## src/rtl/mul_arb_pkg.sv

```systemverilog
// Shared constants for the multiplier arbiter: FSM encodings and watchdog sizing.
package mul_arb_pkg;

  localparam logic [2:0] IDLE  = 3'd0;
  localparam logic [2:0] START = 3'd1;
  localparam logic [2:0] BUSY  = 3'd2;
  localparam logic [2:0] RESP  = 3'd3;
  localparam logic [2:0] DRAIN = 3'd4;

  localparam int TIMEOUT_DEF = 256;
  localparam int WD_W_DEF    = $clog2(TIMEOUT_DEF);

endpackage

```

## src/rtl/mul_arb_rr_pick.sv

```systemverilog
// Combinational rotating-priority picker: first set request at or after ptr, wrapping.
module rr_pick #(
  parameter int N_REQ = 2,
  parameter int IW    = $clog2(N_REQ)
) (
  input  logic [N_REQ-1:0] req,
  input  logic [IW-1:0]    ptr,
  output logic             valid,
  output logic [IW-1:0]    idx
);

  // Scan offsets from farthest to nearest so the nearest set bit wins.
  always_comb begin
    valid = 1'b0;
    idx   = '0;
    for (int i = N_REQ - 1; i >= 0; i--) begin
      valid = valid | req[(int'(ptr) + i) % N_REQ];
      idx   = req[(int'(ptr) + i) % N_REQ] ? IW'((int'(ptr) + i) % N_REQ) : idx;
    end
  end

endmodule

```

## src/rtl/mul_arbiter_chk.sv

```systemverilog
// Protocol checker: single-cycle start strobe and at most one response bit at a time.
module mul_arbiter_chk #(
  parameter int N_REQ = 2
) (
  input logic             Clk,
  input logic             rst,
  input logic             mul_st,
  input logic [N_REQ-1:0] resp_valid
);

  a_st_single: assert property (@(posedge Clk) disable iff (rst) mul_st |=> !mul_st);

  a_resp_onehot: assert property (@(posedge Clk) disable iff (rst) $onehot0(resp_valid));

endmodule

```

## src/rtl/mul_arbiter.sv

```systemverilog
// Round-robin sequencer sharing one multiplier among N_REQ requesters, with a
// watchdog that aborts a multiplication whose Done never arrives.
module mul_arbiter
  import mul_arb_pkg::*;
#(
  parameter int N_REQ   = 2,
  parameter int WIDTH   = 32,
  parameter int TIMEOUT = TIMEOUT_DEF
) (
  input  logic                     Clk,
  input  logic                     rst,
  input  logic [N_REQ-1:0]         req,
  input  logic [N_REQ*WIDTH-1:0]   a_flat,
  input  logic [N_REQ*WIDTH-1:0]   b_flat,
  output logic [N_REQ-1:0]         resp_valid,
  output logic [WIDTH-1:0]         resp_data,
  output logic                     resp_err,
  output logic                     busy,
  output logic [$clog2(N_REQ)-1:0] cur_id,
  output logic [WIDTH-1:0]         mul_a,
  output logic [WIDTH-1:0]         mul_b,
  output logic                     mul_st,
  input  logic                     mul_idle,
  input  logic                     mul_done,
  input  logic [WIDTH-1:0]         mul_prod
);

  localparam int IW   = $clog2(N_REQ);
  localparam int WD_W = $clog2(TIMEOUT);

  localparam logic [WD_W-1:0]  WD_MAX  = WD_W'(TIMEOUT - 1);
  localparam logic [IW-1:0]    ID_LAST = IW'(N_REQ - 1);
  localparam logic [N_REQ-1:0] ONE_HOT = N_REQ'(1);

  logic [2:0]       state_r;
  logic [2:0]       state_nx_s;
  logic [IW-1:0]    ptr_r;
  logic [WD_W-1:0]  wd_r;
  logic             abort_r;
  logic [N_REQ-1:0] resp_valid_r;
  logic [WIDTH-1:0] resp_data_r;
  logic             resp_err_r;
  logic             busy_r;
  logic [IW-1:0]    cur_id_r;
  logic [WIDTH-1:0] mul_a_r;
  logic [WIDTH-1:0] mul_b_r;
  logic             mul_st_r;

  logic             pick_valid_s;
  logic [IW-1:0]    pick_idx_s;
  logic             grant_s;
  logic             cap_s;
  logic             abort_s;

  rr_pick #(
    .N_REQ (N_REQ),
    .IW    (IW)
  ) u_pick (
    .req   (req),
    .ptr   (ptr_r),
    .valid (pick_valid_s),
    .idx   (pick_idx_s)
  );

  mul_arbiter_chk #(
    .N_REQ (N_REQ)
  ) u_chk (
    .Clk        (Clk),
    .rst        (rst),
    .mul_st     (mul_st_r),
    .resp_valid (resp_valid_r)
  );

  // Next-state decode plus the grant/capture/abort strobes for the datapath.
  always_comb begin
    state_nx_s = state_r;
    grant_s    = 1'b0;
    cap_s      = 1'b0;
    abort_s    = 1'b0;
    case (state_r)
      IDLE: begin
        if (pick_valid_s && mul_idle) begin
          grant_s    = 1'b1;
          state_nx_s = START;
        end else begin
          state_nx_s = IDLE;
        end
      end
      START: state_nx_s = BUSY;
      BUSY: begin
        if (mul_done) begin
          cap_s      = 1'b1;
          state_nx_s = RESP;
        end else if (wd_r == WD_MAX) begin
          abort_s    = 1'b1;
          state_nx_s = RESP;
        end else begin
          state_nx_s = BUSY;
        end
      end
      // An aborted multiplier may still be running; wait for it to go idle.
      RESP: begin
        if (abort_r) begin
          state_nx_s = DRAIN;
        end else begin
          state_nx_s = IDLE;
        end
      end
      DRAIN: begin
        if (mul_idle) begin
          state_nx_s = IDLE;
        end else begin
          state_nx_s = DRAIN;
        end
      end
      default: state_nx_s = IDLE;
    endcase
  end

  // State, operand latch, watchdog, response and pointer registers.
  always_ff @(posedge Clk) begin
    if (rst) begin
      state_r      <= IDLE;
      ptr_r        <= '0;
      wd_r         <= '0;
      abort_r      <= 1'b0;
      resp_valid_r <= '0;
      resp_data_r  <= '0;
      resp_err_r   <= 1'b0;
      busy_r       <= 1'b0;
      cur_id_r     <= '0;
      mul_a_r      <= '0;
      mul_b_r      <= '0;
      mul_st_r     <= 1'b0;
    end else begin
      state_r  <= state_nx_s;
      busy_r   <= (state_nx_s != IDLE);
      mul_st_r <= grant_s;

      if (grant_s) begin
        mul_a_r  <= a_flat[int'(pick_idx_s)*WIDTH +: WIDTH];
        mul_b_r  <= b_flat[int'(pick_idx_s)*WIDTH +: WIDTH];
        cur_id_r <= pick_idx_s;
      end

      if (state_r == START) begin
        wd_r <= '0;
      end else if (state_r == BUSY && !mul_done && wd_r != WD_MAX) begin
        wd_r <= wd_r + WD_W'(1);
      end

      if (cap_s) begin
        resp_data_r <= mul_prod;
        resp_err_r  <= 1'b0;
        abort_r     <= 1'b0;
      end else if (abort_s) begin
        resp_data_r <= '0;
        resp_err_r  <= 1'b1;
        abort_r     <= 1'b1;
      end

      // The response pulse lines up with the RESP state.
      if (cap_s || abort_s) begin
        resp_valid_r <= ONE_HOT << cur_id_r;
      end else begin
        resp_valid_r <= '0;
      end

      if (state_r == RESP) begin
        ptr_r <= (cur_id_r == ID_LAST) ? '0 : cur_id_r + IW'(1);
      end
    end
  end

  assign resp_valid = resp_valid_r;
  assign resp_data  = resp_data_r;
  assign resp_err   = resp_err_r;
  assign busy       = busy_r;
  assign cur_id     = cur_id_r;
  assign mul_a      = mul_a_r;
  assign mul_b      = mul_b_r;
  assign mul_st     = mul_st_r;

endmodule

```

## config.mk

```make
export PLATFORM = ihp-sg13g2
export DESIGN_NAME = mul_arbiter
export DESIGN_NICKNAME = d
export VERILOG_FILES = /design/src/rtl/mul_arb_pkg.sv /design/src/rtl/mul_arb_rr_pick.sv /design/src/rtl/mul_arbiter_chk.sv /design/src/rtl/mul_arbiter.sv
export SDC_FILE = /design/constraint.sdc
export NUM_CORES = 1
export LEC_CHECK = 0
export BUFFER_PORTS_ARGS = -buffer_cell sg13g2_buf_2
export CORE_MARGIN = 17
export CORE_UTILIZATION = 35
export DETAILED_ROUTE_END_ITERATION = 10
export PLACE_DENSITY = 0.66
export SLEW_MARGIN = 40
export SYNTH_ARGS = -nofsm -noshare
export SYNTH_HDL_FRONTEND = slang
export SYNTH_HIERARCHICAL = 1
export SYNTH_SLANG_ARGS = --single-unit
```

## constraint.sdc

```tcl
create_clock -name Clk -period 1.3 [get_ports Clk]
set_input_delay 0.26 -clock Clk [delete_from_list [all_inputs] [get_ports Clk]]
set_output_delay 0.26 -clock Clk [all_outputs]
set_load 0.03 [all_outputs]
```

==> results of run 1 <==
-- what timing repair did --
action,4_1_cts,5_1_grt
resized for setup,0,1
setup buffers,0,0
hold buffers,0,0
setup endpoints to repair,0,10
hold endpoints to repair,0,0
-- logic make-up after synthesis --
logic type	count (synthesis)	share of synthesized area [%]
xor+xnor	1	0.1405
other cells	1	0.07026
mux	66	11.59
buf+inv	47	4.953
compound gates	46	4.092
flops	114	54.07
simple gates	319	25.08
-- worst max-delay path by stage --
stage,start,end,cells past startpoint
after global placement,req[0],mul_b[17]$_SDFFE_PP0P_,8
after CTS,ptr_r$_SDFFE_PP0P_,mul_b[17]$_SDFFE_PP0P_,7
final,ptr_r$_SDFFE_PP0P_,mul_b[5]$_SDFFE_PP0P_,7
after detailed placement,req[0],mul_b[17]$_SDFFE_PP0P_,8
after global routing,ptr_r$_SDFFE_PP0P_,mul_b[5]$_SDFFE_PP0P_,7
after floorplan,req[0],mul_a[0]$_SDFFE_PP0P_,7
-- final cells by class --
class / instances / area [sq um] / area share (%)
Sequential cell: 114 / 5585 / 36.30
Multi-Input combinational cell: 432 / 4228 / 27.48
Timing Repair Buffer: 332 / 3148 / 20.46
Clock buffer: 49 / 1504 / 9.777
Tie cell: 114 / 827.4 / 5.378
Clock inverter: 14 / 76.20 / 0.4953
Inverter: 3 / 16.33 / 0.1061
-- power by group --
part           switching, uW  internal (uW)
clock                   1420           3670
combinational            764            603
sequential              89.4           5100
total                   2270           9370
-- stage by stage --
stage | total power (uW) | hold slack (ps)
6_report | 11650 | 50.82
3_5_place_dp | 6598 | 281.1
4_1_cts | 11720 | 27.97
5_1_grt | 12050 | 14.48
3_3_place_gp | 6587 | 279.8
2_1_floorplan | 6003 | 276.8
-- flip-flops by register name, summed over array words and instances, names as in the netlist, 2 cells and up --
| signal | cells |
|---|---|
| mul_a | 32 |
| mul_b | 32 |
| resp_data | 32 |
| resp_valid | 2 |
| state_r | 3 |
| wd_r | 8 |
-- per-layer routing --
metal   vias to the layer above  routed length (microns)  part of all wire, %  track usage, %
Metal5                        -                        0                    0               0
Metal4                        0                      208                 0.81               0
Metal3                       43                    13050                   51           14.79
Metal2                     2309                    12320                   48           17.58
Metal1                     2883                        -                    -               -
-- critical path, stage by stage (launching register included) --
cell and delay, ps:
dfrbpq_1 200, nand2b_1 80, and2_2 160, buf_8 110, buf_2 140, mux2_1 210, nor2_1 80, nor3_1 50
-- cell usage in the layout (no fill, tap or decap), types with 2 or more instances in the layout --
| cell | count |
|---|---|
| nor4_2 | 2 |
| buf_4 | 2 |
| dfrbpq_1 | 114 |
| mux2_1 | 66 |
| nor4_1 | 2 |
| or2_1 | 3 |
| buf_1 | 35 |
| inv_1 | 17 |
| a21oi_1 | 9 |
| tiehi | 114 |
| buf_2 | 282 |
| buf_16 | 16 |
| nand3_1 | 3 |
| and2_1 | 8 |
| nor2b_1 | 4 |
| buf_8 | 46 |
| o21ai_1 | 35 |
| nor3_1 | 69 |
| nand2_1 | 71 |
| and4_1 | 2 |
| nor2_1 | 138 |
| nand2b_1 | 5 |
| nand4_1 | 3 |
==> impl_metrics.env, run 1 <==
export IMPL_hold_depth=3
export IMPL_ant_nets=0
export IMPL_synthesis_instances=594
export IMPL_final_util_pct=53.98
export IMPL_finalCriticalPeriod_ps=1170
export IMPL_htreeDepth=5
export IMPL_cts_buffer_depth=3
export IMPL_wl_mm=25.58
export IMPL_netlist_cell_type_count=33
export IMPL_avgSynthCellArea_sq_um=17.39
export IMPL_r2r_end="mul_b[5]$_SDFFE_PP0P_"
export IMPL_pin_count=268
export IMPL_cts_buffers=49
export IMPL_placed_cell_area_sq_um=13800
export IMPL_violations="fanout limit"
export IMPL_layout_setup_ws_ps=130.0
export IMPL_r2r_start="ptr_r$_SDFFE_PP0P_"
export IMPL_hpwl_mm=20.96
export IMPL_crit_required_ps=1530
export IMPL_cp_end_kind="register"
export IMPL_worstSetupPathType="reg2reg"
export IMPL_slew_headroom_pct=88.98
export IMPL_run_status="complete, but fails checks"
export IMPL_syn_to_final_growth_pct=48.94
export IMPL_synth_seq_cells=114
export IMPL_rsz0062_at_grt="false"
export IMPL_hold_viol=0
export IMPL_gr_total_overflow=0
export IMPL_drt_iter0_drc=194
export IMPL_hp_start="mul_prod[18]"
export IMPL_yosysMostFrequentCell="nor2_1"
export IMPL_finish_net_count=1212
export IMPL_synth_top_area_share_pct=54.07
export IMPL_mappedNetlistArea_sq_um=10330
export IMPL_grt_pass1_wl_mm=38.38
export IMPL_finalSetupViolCount=0
export IMPL_reg2reg_depth=7
export IMPL_drv_cap=0
export IMPL_hold_path_class="in2reg"
export IMPL_crit_fanout=8
export IMPL_initial_core_util_pct=36.24
export IMPL_fin_setup_tns_ps=0
export IMPL_crit_path_start_kind="register"
export IMPL_stdcell_count=1058
export IMPL_routedWlPerCell_microns=24.18
export IMPL_max_freq_ghz=0.8547
export IMPL_drv_slew=0
export IMPL_core_area_sq_um=28500
export IMPL_fillers=1611
export IMPL_ys_warn_count=4
export IMPL_place_congestion=0.5846
export IMPL_ff2ff_setup_slack_ps=130
export IMPL_clk_pin_slew_ps=20
export IMPL_clock_sinks=114
export IMPL_drive_gt1_share_pct=33.46
export IMPL_ys_seq_area_share_pct=54.07
export IMPL_peakVddDrop_uv=6544
export IMPL_grt_max_degree=17
export IMPL_dieArea_sq_um=42350
export IMPL_antennaDiodeCount=0
export IMPL_fanout_violations=1
export IMPL_place_inst=995
export IMPL_dr_pass1_iters=4
export IMPL_synth_area_leader_cell="dfrbpq_1"
export IMPL_synthFlopType="dfrbpq_1"
export IMPL_drc=0
export IMPL_power_leakage_uw=0.9247
export IMPL_taps=0
export IMPL_worstSkewPairLatency_ps=370
export IMPL_root_buffer="buf_8"
export IMPL_die_height_microns=205.8
export IMPL_final_area_sq_um=15380
export IMPL_hold_path_endpoint="resp_data[18]$_SDFFE_PP0P_"
export IMPL_ys_top_cells_by_area="dfrbpq_1 (54%), mux2_1 (12%), nor2_1 (9.7%)"
export IMPL_yosys_top_cells_count="nor2_1 (138), dfrbpq_1 (114), nand2_1 (71)"
export IMPL_vias=5235
export IMPL_cellPowerDensity_nw_per_um2=757.2
export IMPL_crit_arrival_ps=1400
export IMPL_grt_pass1_vias=5735
export IMPL_cts_tree="built"
export IMPL_place_ws_ps=-5.791
export IMPL_rows=44
export IMPL_finClkSkew_ps=9.203
export IMPL_numPortBuffers=267
export IMPL_track_usage_pct=8.040
export IMPL_min_period_over_period_pct=90.00
export IMPL_tightest_slew_ps=276.3
export IMPL_vias_per_cell=4.948
export IMPL_grt_antenna_before_repair=0
export IMPL_die_width_microns=205.8
No activity file was read; power rests on OpenSTA's default activity.
==> run 2: changes to the inputs <==
CORE_MARGIN = unset   (was 17)
CORE_UTILIZATION = 49   (was 35)
PLACE_DENSITY = 0.87   (was 0.66)
SLEW_MARGIN = 20   (was 40)
==> impl_metrics.env, run 2 (synthesized netlist as in run 1, its figures left out) <==
export IMPL_drt_iter0_drc=341
export IMPL_drv_slew=0
export IMPL_drc=0
export IMPL_finish_net_count=1206
export IMPL_htreeDepth=5
export IMPL_drive_gt1_share_pct=33.46
export IMPL_fin_setup_tns_ps=0
export IMPL_wl_mm=27.47
export IMPL_run_status="complete, but fails checks"
export IMPL_finalCriticalPeriod_ps=1193
export IMPL_worstSetupPathType="reg2reg"
export IMPL_wl_metal3_mm=11.99
export IMPL_switching_power_uw=2304
export IMPL_gr_total_overflow=0
export IMPL_vias=5481
export IMPL_root_buffer="buf_8"
export IMPL_mostFrequentLayoutCells="buf_2 (281), nor2_1 (138), dfrbpq_1 (114), tiehi (114), nand2_1 (71)"
export IMPL_cts_buffers=49
export IMPL_switching_share_pct=19.74
export IMPL_max_freq_ghz=0.8386
export IMPL_dr_pass1_iters=4
export IMPL_taps=0
export IMPL_peakVddDrop_uv=15500
export IMPL_die_width_microns=180.2
export IMPL_die_height_microns=180.2
export IMPL_wl_metal2_mm=14.75
export IMPL_numPortBuffers=267
export IMPL_dieArea_sq_um=32470
export IMPL_cts_buffer_depth=3
export IMPL_tightest_slew_ps=265.1
export IMPL_violations="fanout limit"
export IMPL_layout_setup_ws_ps=107.5
export IMPL_track_usage_pct=11.24
export IMPL_hold_viol=0
export IMPL_place_congestion=0.6126
export IMPL_core_area_sq_um=20750
export IMPL_rows=38
export IMPL_finalSetupViolCount=0
export IMPL_clk_pin_slew_ps=20
export IMPL_grt_antenna_before_repair=0
export IMPL_finClkSkew_ps=7.147
export IMPL_pin_count=268
export IMPL_hold_path_class="in2reg"
export IMPL_initial_core_util_pct=49.77
export IMPL_hpwl_mm=20.94
export IMPL_ant_nets=0
export IMPL_worstSkewPairLatency_ps=360
export IMPL_rsz0062_at_grt="false"
export IMPL_grt_max_degree=17
export IMPL_place_ws_ps=41.83
export IMPL_crit_required_ps=1530
export IMPL_slew_headroom_pct=89.43
export IMPL_syn_to_final_growth_pct=48.48
export IMPL_clockPowerShare_pct=43.6
export IMPL_wl_metal4_microns=729
export IMPL_fanout_violations=1
export IMPL_crit_arrival_ps=1420
export IMPL_cp_end_kind="register"
export IMPL_vias_per_cell=5.210
export IMPL_grt_pass1_vias=5795
export IMPL_clock_sinks=114
export IMPL_crit_path_start_kind="register"
export IMPL_power_frac_comb_pct=11.8
export IMPL_crit_fanout=8
export IMPL_cts_tree="built"
export IMPL_power_leakage_uw=0.4672
export IMPL_seq_power_share_pct=44.6
export IMPL_min_period_over_period_pct=91.73
export IMPL_layout_commonest_cell="buf_2"
export IMPL_drv_cap=0
export IMPL_cts_setup_buffers=0
export IMPL_antennaDiodeCount=0
export IMPL_cellPowerDensity_nw_per_um2=760.9
export IMPL_p_int_uw=9366
export IMPL_routedWlPerCell_microns=26.11
export IMPL_grt_pass1_wl_mm=41.67
## run 2: timing repair
item                                    4_1_cts  5_1_grt
endpoints found under the setup margin        0        7
endpoints found under the hold margin         0        0
hold buffers                                  0        0
gates resized for setup                       0        2
## run 2: path summary, 6_finish.rpt
| check | from | end | slack, ps | cells past startpoint |
|---|---|---|---|---|
| setup reg to reg | ptr_r$_SDFFE_PP0P_ | mul_b[12]$_SDFFE_PP0P_ | 110 | 6 |
| setup / recovery | ptr_r$_SDFFE_PP0P_ | mul_b[12]$_SDFFE_PP0P_ | 110 | 6 |
| hold reg to reg | resp_data[27]$_SDFFE_PP0P_ | resp_data[27]$_SDFFE_PP0P_ | 290 | 2 |
| hold / removal | mul_prod[27] | resp_data[27]$_SDFFE_PP0P_ | 60 | 3 |
## run 2: routing by layer
| metal | track usage (%) | vias to the layer above | share of wire, % |
|---|---|---|---|
| Metal1 | - | 2879 | - |
| Metal2 | 28.56 | 2467 | 54 |
| Metal3 | 17.51 | 135 | 44 |
| Metal4 | 0.1646 | 0 | 2.7 |
| Metal5 | 0 | - | 0 |
## run 2: critical path, stage by stage (launching register included)
cell and delay (ps):
dfrbpq_1 200, nand2b_1 80, and2_1 210, buf_2 220, mux2_1 210, nor2_1 100, nor3_1 50
## run 2: final cells by class
type                       instances  area (sq um)
sequential                       114          5585
fill                             888          5416
tie                              114         827.4
clock buffer                      49          1504
multi-input combinational        432          4226
inverter                           3         16.33
timing repair buffer             326          3103
clock inverter                    14         76.20
## run 2: through the flow
step           total power, uW  instance area [sq um]  cells  utilization, %  hold slack, ps
6_report                 11670                  15340   1052           73.90           62.13
5_1_grt                  12040                  15340   1052           73.90           35.29
4_1_cts                  11700                  15330   1052           73.89           41.71
3_5_place_dp              6579                  13750    989           66.27           284.9
3_3_place_gp              6550                  13750    989           66.27           281.0
2_1_floorplan             6003                  11150    707               -           276.8
## run 2: power groups by stage
stage / sequential [uW] / clock, uW / combinational (uW)
5_1_grt: 5220 / 5330 / 1490
6_report: 5200 / 5090 / 1380
2_1_floorplan: 5440 / 0 / 562
3_5_place_dp: 5230 / 0 / 1350
3_3_place_gp: 5220 / 0 / 1330
4_1_cts: 5200 / 5130 / 1370
==> run 3: changes to the inputs <==
CORE_UTILIZATION = 53   (was 49)
CTS_CLUSTER_SIZE = 8   (was unset)
PLACE_DENSITY = 0.92   (was 0.87)
SETUP_SLACK_MARGIN = 0.02   (was unset)
clock period = 1.51 ns   (was 1.3 ns; I/O delays follow)
==> impl_metrics.env, run 3 (synthesized netlist as in run 1, its figures left out) <==
export IMPL_run_status="complete, but fails checks"
export IMPL_violations="fanout limit"
export IMPL_taps=0
export IMPL_switching_power_uw=2052
export IMPL_vias=5449
export IMPL_final_area_sq_um=15190
export IMPL_pin_count=268
export IMPL_wl_metal2_mm=15.11
export IMPL_crit_arrival_ps=1540
export IMPL_crit_fanout=8
export IMPL_cellPowerDensity_nw_per_um2=663.7
export IMPL_ant_nets=0
export IMPL_p_total_uw=10080
export IMPL_power_frac_comb_pct=11.6
export IMPL_max_freq_ghz=0.7590
export IMPL_cts_setup_buffers=0
export IMPL_hpwl_mm=20.89
export IMPL_wl_mm=27.73
export IMPL_syn_to_final_growth_pct=47.09
export IMPL_cts_resized=0
export IMPL_clockPowerShare_pct=44.0
export IMPL_place_congestion=0.6072
export IMPL_layout_commonest_cell="buf_2"
export IMPL_finish_net_count=1207
export IMPL_switching_share_pct=20.35
export IMPL_hold_depth=3
export IMPL_tightest_slew_ps=398.1
export IMPL_reg2reg_depth=5
export IMPL_finalSetupViolCount=0
export IMPL_power_leakage_uw=0.3598
export IMPL_cp_slowest_cell="nor4_2"
export IMPL_drv_cap=0
export IMPL_cts_tree="built"
export IMPL_multi_input_area_sq_um=4226
export IMPL_cp_end_kind="register"
export IMPL_cp_depth=5
export IMPL_placed_cell_area_sq_um=13610
export IMPL_grt_max_degree=17
export IMPL_clock_sinks=114
export IMPL_rows=36
export IMPL_vias_per_cell=5.175
export IMPL_finalCriticalPeriod_ps=1318
export IMPL_place_ws_ps=132.6
export IMPL_grt_pass1_vias=5673
export IMPL_layout_setup_ws_ps=192.4
export IMPL_peakVddDrop_uv=8366
export IMPL_finClkSkew_ps=6.238
export IMPL_hold_path_class="in2reg"
export IMPL_min_period_over_period_pct=87.26
export IMPL_clk_pin_slew_ps=20
export IMPL_crit_required_ps=1730
export IMPL_root_buffer="buf_8"
export IMPL_fin_setup_tns_ps=0
export IMPL_cts_buffer_depth=3
export IMPL_dr_pass1_iters=4
export IMPL_hold_viol=0
export IMPL_grt_pass1_wl_mm=41.25
export IMPL_core_area_sq_um=18940
export IMPL_htreeDepth=5
export IMPL_dieArea_sq_um=30490
export IMPL_holdBufCountCts=0
export IMPL_fillers=756
export IMPL_slowest_delay_ps=340
export IMPL_worstSkewPairLatency_ps=360
export IMPL_crit_buf_inv=1
export IMPL_fanout_violations=1
export IMPL_crit_path_start_kind="register"
export IMPL_worstSetupPathType="reg2reg"
export IMPL_cp_cell_sequence="nand2b_2, nor4_2, buf_1, nand2_1, o21ai_1"
export IMPL_routedWlPerCell_microns=26.34
export IMPL_cts_buffers=49
export IMPL_wl_metal4_microns=562
export IMPL_grt_antenna_before_repair=0
export IMPL_p_int_uw=8032
export IMPL_initial_core_util_pct=54.53
export IMPL_antennaDiodeCount=0
export IMPL_die_width_microns=174.6
export IMPL_numPortBuffers=267
export IMPL_crit_family="simple AND/OR/NAND/NOR gates"
export IMPL_rsz0062_at_grt="false"
export IMPL_slew_headroom_pct=84.12
export IMPL_drc=0
export IMPL_wl_metal3_mm=12.05
export IMPL_die_height_microns=174.6
export IMPL_seq_power_share_pct=44.4
export IMPL_mostFrequentLayoutCells="buf_2 (276), nor2_1 (138), dfrbpq_1 (114), tiehi (114), nand2_1 (71)"
export IMPL_track_usage_pct=12.04
export IMPL_drive_gt1_share_pct=32.29
export IMPL_gr_total_overflow=0
export IMPL_seqCellArea_sq_um=5585
export IMPL_drt_iter0_drc=313
export IMPL_drv_slew=0
[run 3: cell types whose count changed in the layout (fill, tap and decap cells not counted)]
cell   change
buf_1     +13
buf_8     -10
buf_2      -5
buf_4      +3
[run 3: metal layers]
metal   vias to the layer above  global-route usage, %  part of all wire, %
Metal1                     2870                      -                    -
Metal3                      108                  18.29                   43
Metal4                        4                 0.3263                  2.0
Metal5                        -                      0                0.043
Metal2                     2467                  31.03                   54
[run 3: power by group through the flow]
| stage | Sequential, uW | Combinational (uW) | Clock [uW] |
|---|---|---|---|
| floorplan | 4680 | 484 | 0 |
| global placement | 4490 | 1100 | 0 |
| detailed placement | 4500 | 1130 | 0 |
| CTS | 4480 | 1150 | 4460 |
| global route | 4490 | 1250 | 4630 |
| finish | 4480 | 1170 | 4440 |
[run 3: final timing paths]
kind	end	start	slack, ps
hold reg to reg	resp_data[13]$_SDFFE_PP0P_	resp_data[13]$_SDFFE_PP0P_	290
hold / removal	resp_data[29]$_SDFFE_PP0P_	mul_prod[29]	100
setup / recovery	resp_data[12]$_SDFFE_PP0P_	state_r[1]$_SDFF_PP0_	190
setup reg to reg	resp_data[12]$_SDFFE_PP0P_	state_r[1]$_SDFF_PP0_	190
[run 3: worst register-to-register path, delay by kind of cell, from the launching register on]
family                 cells  stage delay [ps]
AO/OA/AOI/OAI              1               60
buffers and inverters      1              250
flip-flops                 1              290
AND/OR/NAND/NOR            3              590
[run 3: cell type report]
type | instances | area share [%]
clock inverters | 14 | 0.5016
inverters | 3 | 0.1075
clock buffers | 49 | 9.900
tie cells | 114 | 5.445
repair buffers | 327 | 19.48
flip-flops and latches | 114 | 36.76
multi-input cells | 432 | 27.81
[run 3: through the flow]
step / util [%] / hold slack [ps] / cells
floorplan: - / 276.8 / 707
global placement: 71.87 / 280.4 / 990
detailed placement: 71.87 / 285.0 / 990
CTS: 80.21 / 84.35 / 1053
global route: 80.21 / 85.56 / 1053
finish: 80.21 / 104.8 / 1053
